[src/rtl/rtl_id_stage.sv]
// rtl_id_stage: decode/operand-fetch into the ID/EX register with load-use/flush handling; `define ID_BYPASS_EN for same-cycle writeback bypass.
`ifndef XLEN
`define XLEN 32
`endif
`ifndef REG_ADDR_W
`define REG_ADDR_W 5
`endif
`ifndef REG_ZERO
`define REG_ZERO {`REG_ADDR_W{1'b0}}
`endif

module rtl_id_stage #(
    parameter int ILEN = 32,
    parameter int PC_W = 32
) (
    input  logic                   clk,
    input  logic                   rst_n,
    input  logic                   if_valid,
    output logic                   if_ready,
    input  logic [ILEN-1:0]        if_instr,
    input  logic [PC_W-1:0]        if_pc,
    output logic [`REG_ADDR_W-1:0] rf_raddr_a,
    output logic [`REG_ADDR_W-1:0] rf_raddr_b,
    input  logic [`XLEN-1:0]       rf_rdata_a,
    input  logic [`XLEN-1:0]       rf_rdata_b,
    input  logic                   wb_we,
    input  logic [`REG_ADDR_W-1:0] wb_waddr,
    input  logic [`XLEN-1:0]       wb_wdata,
    input  logic                   ex_load_pend,
    input  logic [`REG_ADDR_W-1:0] ex_load_rd,
    input  logic                   flush,
    output logic                   ex_valid,
    input  logic                   ex_ready,
    output logic [PC_W-1:0]        ex_pc,
    output logic [ILEN-1:0]        ex_instr,
    output logic [`XLEN-1:0]       ex_rs1_val,
    output logic [`XLEN-1:0]       ex_rs2_val,
    output logic [`REG_ADDR_W-1:0] ex_rd,
    output logic [`XLEN-1:0]       ex_imm,
    output logic [15:0]            dbg_stall_cnt
);
`ifdef ID_BYPASS_EN
    localparam logic BYP = 1'b1;
`else
    localparam logic BYP = 1'b0;
`endif
    logic [`REG_ADDR_W-1:0] rs1, rs2;
    logic load_use, wb_hit_a, wb_hit_b, hazard, can_load, accept;
    logic [`XLEN-1:0] op_a, op_b, imm;
    assign rs1 = if_instr[19:15];
    assign rs2 = if_instr[24:20];
    assign rf_raddr_a = rs1;
    assign rf_raddr_b = rs2;
    assign load_use = if_valid & ex_load_pend & (ex_load_rd != `REG_ZERO) &
                      ((ex_load_rd == rs1) | (ex_load_rd == rs2));
    assign wb_hit_a = wb_we & (wb_waddr != `REG_ZERO) & (wb_waddr == rs1);
    assign wb_hit_b = wb_we & (wb_waddr != `REG_ZERO) & (wb_waddr == rs2);
    // Without the bypass, a same-cycle write to a source stalls one cycle so the RF read sees it.
    assign hazard = load_use | (~BYP & if_valid & (wb_hit_a | wb_hit_b));
    assign can_load = ~ex_valid | ex_ready;
    assign if_ready = can_load & ~hazard & ~flush;
    assign accept = if_valid & if_ready;
    assign op_a = (rs1 == `REG_ZERO) ? '0 : (BYP & wb_hit_a) ? wb_wdata : rf_rdata_a;
    assign op_b = (rs2 == `REG_ZERO) ? '0 : (BYP & wb_hit_b) ? wb_wdata : rf_rdata_b;
    assign imm = {{(`XLEN-12){if_instr[31]}}, if_instr[31:20]};

    always_ff @(posedge clk or negedge rst_n) begin
        if (!rst_n) begin
            ex_valid   <= 1'b0;
            ex_pc      <= '0;
            ex_instr   <= '0;
            ex_rs1_val <= '0;
            ex_rs2_val <= '0;
            ex_rd      <= '0;
            ex_imm     <= '0;
        end else begin
            ex_valid <= flush ? 1'b0 : accept ? 1'b1 : ex_ready ? 1'b0 : ex_valid;
            if (accept) begin
                ex_pc      <= if_pc;
                ex_instr   <= if_instr;
                ex_rs1_val <= op_a;
                ex_rs2_val <= op_b;
                ex_rd      <= if_instr[11:7];
                ex_imm     <= imm;
            end
        end
    end

    always_ff @(posedge clk or negedge rst_n) begin
        if (!rst_n)
            dbg_stall_cnt <= '0;
        else if (if_valid & hazard & ~flush & ~&dbg_stall_cnt)
            dbg_stall_cnt <= dbg_stall_cnt + 16'd1;
    end
endmodule

[config.mk]
export PLATFORM = asap7
export DESIGN_NAME = rtl_id_stage
export DESIGN_NICKNAME = d
export VERILOG_FILES = /design/src/rtl/rtl_id_stage.sv
export SDC_FILE = /design/constraint.sdc
export NUM_CORES = 1
export LEC_CHECK = 0
export BUFFER_PORTS_ARGS = -buffer_cell BUFx2_ASAP7_75t_R
export CORE_ASPECT_RATIO = 1.2
export CORE_MARGIN = 1
export CORE_UTILIZATION = 40
export CORNER = WC
export DETAILED_ROUTE_END_ITERATION = 7
export PLACE_DENSITY = 0.72
export SETUP_SLACK_MARGIN = 40.0
export SYNTH_ARGS = -nofsm -noshare
export SYNTH_HDL_FRONTEND = slang
export SYNTH_SLANG_ARGS = --single-unit
[constraint.sdc]
# times in ps, capacitances in fF
create_clock -name clk -period 530 [get_ports clk]
set_input_delay 53 -clock clk [delete_from_list [all_inputs] [get_ports clk]]
set_output_delay 53 -clock clk [all_outputs]
set_load 0.5 [all_outputs]
==> results of run 1 <==
metrics by stage:
stage | hold slack, ps | area (um2) | TNS, ps
2_1_floorplan | 24.8 | 107 | -0.711
3_3_place_gp | 85.5 | 131 | 0
3_5_place_dp | 86.4 | 131 | 0
4_1_cts | 0.104 | 149 | 0
5_1_grt | 0.0696 | 151 | 0
6_report | 4.12 | 151 | 0
cell families (layout without fill, tap and decap cells):
| family | Yosys count | in the layout | share of synthesized area (%) |
|---|---|---|---|
| flip-flops | 145 | 145 | 54.6 |
| other | 1 | 145 | 0.0435 |
| XOR/XNOR | 33 | 33 | 5.39 |
| AND/OR/NAND/NOR | 172 | 173 | 15.5 |
| AO/OA/AOI/OAI | 135 | 135 | 12.0 |
| buffers and inverters | 229 | 734 | 12.4 |
registers in the layout, indices dropped and copies added (netlist names):
register	count
ex_rd	4
ex_pc	32
ex_rs1_val	32
ex_rs2_val	32
ex_imm	12
dbg_stall_cnt	16
ex_valid	1
ex_instr	16
worst register-to-register path: cells and delay by family (launching register included):
| kind | cells | stage delay [ps] |
|---|---|---|
| XOR/XNOR | 1 | 34 |
| AND/OR/NAND/NOR | 5 | 319 |
| flip-flops | 1 | 92 |
power by group through the flow:
stage	Sequential (W)	Clock, W	Combinational, W
floorplan	0.000275	0	0.000109
detailed placement	0.000274	0	0.000195
global route	0.000272	0.000249	0.000231
global placement	0.000274	0	0.000194
CTS	0.000270	0.000241	0.000214
finish	0.000270	0.000238	0.000218
routing by layer:
layer  vias up  GRT usage [%]  part of all wire [%]
M4         213           4.10                    12
M6           0              0                     0
M5           0           3.98                   6.2
M1        3310              -                     -
M7           -              0                     0
M3         724           20.9                    50
M2        4670           20.7                    32
cells in the mapped netlist:
library cell	n
AND2x2	66
AND3x1	66
AO21x1	129
AO221x1	1
AOI221x1	1
AOI22x1	1
BUFx2	82
BUFx6f	1
DFFASRHQNx1	145
INVx1	146
NAND2x1	4
NAND2x2	1
NOR2x1	2
OA21x2	1
OAI21x1	2
OR2x2	1
OR3x1	12
OR3x2	1
OR4x1	8
OR5x1	11
TIEHIx1	1
XNOR2x1	9
XNOR2x2	4
XOR2x2	20
area by class of cell:
cell class / count / area [um2]
clock buffer: 22 / 4.20
inverter: 146 / 6.39
sequential: 145 / 55.0
timing repair buffer: 556 / 41.1
tap: 128 / 3.73
multi-input combinational: 341 / 33.3
fill: 1223 / 98.2
clock inverter: 10 / 0.904
tie: 145 / 6.34
path summary, 6_finish.rpt:
| path | from | end | slack, ps | depth (start not counted) |
|---|---|---|---|---|
| min | rst_n | ex_instr[15] | 4 | 4 |
| min in group clk | rf_rdata_a[9] | ex_rs1_val[9] | 5 | 4 |
| max | dbg_stall_cnt[1] | dbg_stall_cnt[8] | 49 | 6 |
| max in group asynchronous | rst_n | ex_rd[0] | 420 | 4 |
| min reg2reg | dbg_stall_cnt[15] | dbg_stall_cnt[15] | 88 | 1 |
| max reg2reg | dbg_stall_cnt[1] | dbg_stall_cnt[8] | 49 | 6 |
repair_timing:
item,in CTS,in global routing
pin swaps,4,6
endpoints found under the setup margin,13,14
setup buffers,3,2
cloned,1,0
hold buffers,167,31
hold endpoints to repair,211,31
==> out/results.ini, run 1 <==
[sta]
setup_viol = 0
hold_violations = 0
relSlewSlack_pct = 28.6
post-route-period-util_pct = 90.7
fin_worst_skew_ps = 7.86
rsz0062_at_grt = yes
fmax_mhz = 2080
worst_pin_slew_ps = 229
final-max-slew-violation-count = 0
setup_ws_ps = 49.2
period_needed_ps = 481

[clock_network]
cts_max_level = 4
clock-sinks = 145
cts_root_buffer = BUFx4
insertion_delay_ps = 124
cts_tree = built
path_clk_slew_ps = 24
cts_buffer_depth = 2
cts_buffers = 17

[global_routing]
overflow = 0
grt_usage_pct = 10.1
grt_max_degree = 81
grt_pass1_vias = 8498
grt_pass1_wl_mm = 4.13

[worst_setup_path]
crit_type = flip-flop to flip-flop
worstPathArrival_ps = 568
worstPathRequired_ps = 618
cp-start-kind = flip-flop
slowest_delay_ps = 92
cp_top_family = simple AND/OR/NAND/NOR gates
cp_cell_sequence = OR5x1 > OR4x1 > OR5x1 > NAND2x2 > OR3x1 > XNOR2x1
slowest_stage = DFFASRHQNx1
cp_num_buf_inv = 0
crit_path_frequent_cell = OR5x1
end_kind = flip-flop
cp_max_fo = 7

[floorplan]
die_x_um = 16.5
start_util_pct = 40.4
core_um2 = 249
dieArea_um2 = 319
dieHeight_um = 19.4
rows = 64
ioPinCount = 370

[logic_synthesis]
syn_avg_cell_area_um2 = 0.141
yosysTopAreaCellShare_pct = 54.6
ys_types = 24
yosys_warnings = 1
netlist_instances = 715
synth_top_area_cell = DFFASRHQNx1
netlist_top_cells_area = DFFASRHQNx1 (55%), AO21x1 (11%), INVx1 (6.3%), BUFx2 (5.9%), AND2x2 (5.7%)
ys_ff_latch = 145
synthesis.area_um2 = 101
yosysSeqAreaShare_pct = 54.6

[power]
clock_power_share_pct = 32.7
netSwitchingFraction_pct = 29.3
powerDensity_nw_per_um2 = 4810
seq_power_share_pct = 37.2
power_w = 0.000726
p_int_w = 0.000512
p_switching_w = 0.000213
power_frac_comb_pct = 30.1
p_leak_nw = 1550
ir_drop_v = 0.00238

[cells_and_area]
layout_common_cells = BUFx2 (548), INVx1 (146), DFFASRHQNx1 (145), TIEHIx1 (145), AO21x1 (129)
diodes = 0
fin_nets = 1529
final_common_cell = BUFx2
drive_gt1_share_pct = 50.1
stdcell_count = 1493
syn_to_final_growth_pct = 50.0
postLayoutCoreUtil_pct = 60.6

[route]
routed_wl_mm = 2.76
first_pass_iters = 4
ant_nets = 0
wl_m4_um = 321
wl_m3_mm = 1.38
drtIter0Drc = 212
wl_m2_um = 890
vias = 8917
drcViolationCount = 0
wl_per_cell_um = 1.85
viasPerCell = 5.97

[hold_path]
hold_path_class = primary input to asynchronous set/reset pin

[placed_design]
routabilityCongestion = 0.594
portBuffers = 337
dp.cells = 1257
hpwl_mm = 1.87
preCtsSetupSlack_ps = 32.9

[status]
status = finished clean

[flow_run]
maxCapViolCount = 0

Note: power is estimated with default switching activity, not from simulation.
==> run 2: changes to the inputs <==
--- a/config.mk
+++ b/config.mk
@@ -11,7 +11,9 @@
 export CORE_UTILIZATION = 40
 export CORNER = WC
 export DETAILED_ROUTE_END_ITERATION = 7
+export HOLD_SLACK_MARGIN = 2.0
 export PLACE_DENSITY = 0.72
+export RECOVER_POWER = 100
 export SETUP_SLACK_MARGIN = 40.0
 export SYNTH_ARGS = -nofsm -noshare
 export SYNTH_HDL_FRONTEND = slang
==> out/results.ini, run 2 (same netlist as run 1, synthesis figures left out) <==
[status]
status = complete, but fails checks
failed_checks = slew limit

[floorplan]
die_x_um = 16.5
rows = 64
ioPinCount = 370
start_util_pct = 40.4
core_um2 = 249
dieArea_um2 = 319
dieHeight_um = 19.4

[worst_setup_path]
worstPathArrival_ps = 437
slowest_stage = OR5x1
crit_type = primary input to output port
startpoint = if_instr[16]
cp_num_buf_inv = 4
cp_cell_sequence = BUFx2 > BUFx2 > XOR2x2 > OR5x1 > NAND2x1 > AOI22x1 > BUFx2 > AND2x2 > BUFx2
reg2reg_from = ex_valid
cp_max_fo = 17
crit_path_frequent_cell = BUFx2
cp-start-kind = primary input
end_kind = output port
cp_top_family = simple AND/OR/NAND/NOR gates
slowest_delay_ps = 76
worstPathRequired_ps = 477

[placed_design]
hpwl_mm = 1.87
placed_cell_area_um2 = 131
routabilityCongestion = 0.594
portBuffers = 337

[sta]
worst_pin_slew_ps = 573
final-max-slew-violation-count = 81
hold_violations = 0
fmax_mhz = 2040
fin_worst_skew_ps = 7.80
rsz0062_at_grt = yes
period_needed_ps = 490
post-route-period-util_pct = 92.5
hold_ws_ps = 9.77
relSlewSlack_pct = -79.0
setup_viol = 0

[route]
drtIter0Drc = 180
wl_m3_mm = 1.40
viasPerCell = 5.95
first_pass_iters = 4
drcViolationCount = 0
wl_per_cell_um = 1.83
wl_m2_um = 867
wl_m4_um = 318
routed_wl_mm = 2.76
ant_nets = 0
vias = 8969

[power]
powerDensity_nw_per_um2 = 4800
ir_drop_v = 0.00236
p_leak_nw = 1550

[global_routing]
m3_usage_pct = 21.4
overflow = 0
grt.busiest_layer = M3
grt_usage_pct = 10.2
grt_max_degree = 81
grt_pass1_wl_mm = 4.18
use_m2_pct = 20.9
grt_util_m4_pct = 4.02
grt_pass1_vias = 8639

[hold_path]
hold_start = if_instr[25]
hold_path_class = primary input to flip-flop

[clock_network]
cts_root_buffer = BUFx4
path_clk_slew_ps = 23
cts_buffers = 17
clock-sinks = 145
cts_buffer_depth = 2
cts_max_level = 4
cts_tree = built
insertion_delay_ps = 123

[cells_and_area]
layout_common_cells = BUFx2 (567), INVx1 (146), DFFASRHQNx1 (145), TIEHIx1 (145), AO21x1 (129)
fin_area_um2 = 151
final_common_cell = BUFx2
diodes = 0
fin_nets = 1543
fillCellCount = 1221
syn_to_final_growth_pct = 50.5
top_regs = ex_pc: 32 flops, ex_rs1_val: 32 flops, ex_rs2_val: 32 flops
drive_gt1_share_pct = 50.5

[flow_run]
maxCapViolCount = 0

==> run 2: repair_timing <==
item | in CTS | in global routing
hold endpoints to repair | 211 | 17
pin swaps | 4 | 6
setup endpoints to repair | 13 | 14
cloned | 1 | 0
hold buffers | 196 | 16
setup buffers | 3 | 2
==> run 2: power by group <==
part	switching, W	internal (W)
Combinational	0.0000984	0.000119
Clock	0.000102	0.000135
Sequential	0.0000125	0.000258
==> run 2: final timing paths <==
check                                    end  slack (ps)  cells after the start
hold reg to reg            dbg_stall_cnt[15]          89                      1
min in group asynchronous     ex_rs1_val[19]          48                      5
max in group asynchronous     ex_rs2_val[31]         217                      5
hold / removal                     ex_imm[5]          10                      4
setup / recovery                    if_ready          40                      9
setup reg to reg              ex_rs1_val[13]          43                      7
==> run 2: area by class of cell <==
class                   count  area, um2  share of cell area (%)
multi-input cells         341       33.1                    21.9
tie cells                 145       6.34                    4.19
clock buffers              22       4.20                    2.77
clock inverters            10      0.904                   0.597
flip-flops and latches    145       55.0                    36.3
inverters                 146       6.39                    4.22
repair buffers            570       41.8                    27.6
well taps                 128       3.73                    2.46
==> run 2: worst register-to-register path: cells and delay by family, from the launching register on <==
kind                   cells  stage delay, ps
AOI/OAI and AO/OA          2              61
buffers and inverters      1             120
DFF                        1              92
and+or+nand+nor            4             180
==> run 2: layer usage <==
layer	share of wire (%)	up-vias
M5	6.3	0
M1	-	3338
M4	12	208
M2	31	4718
M6	0	0
M3	51	705
M7	0	-
==> run 2: metrics by stage <==
stage / setup slack (ps) / TNS, ps / instances / util [%] / power [W]
detailed placement: 32.9 / 0 / 1257 / 52.5 / 0.000470
global placement: 36.5 / 0 / 1257 / 52.5 / 0.000468
finish: 40.0 / 0 / 1507 / 60.8 / 0.000727
CTS: 36.5 / 0 / 1489 / 60.5 / 0.000728
floorplan: -0.711 / -0.711 / 859 / - / 0.000384
global route: 24.6 / 0 / 1507 / 60.8 / 0.000752
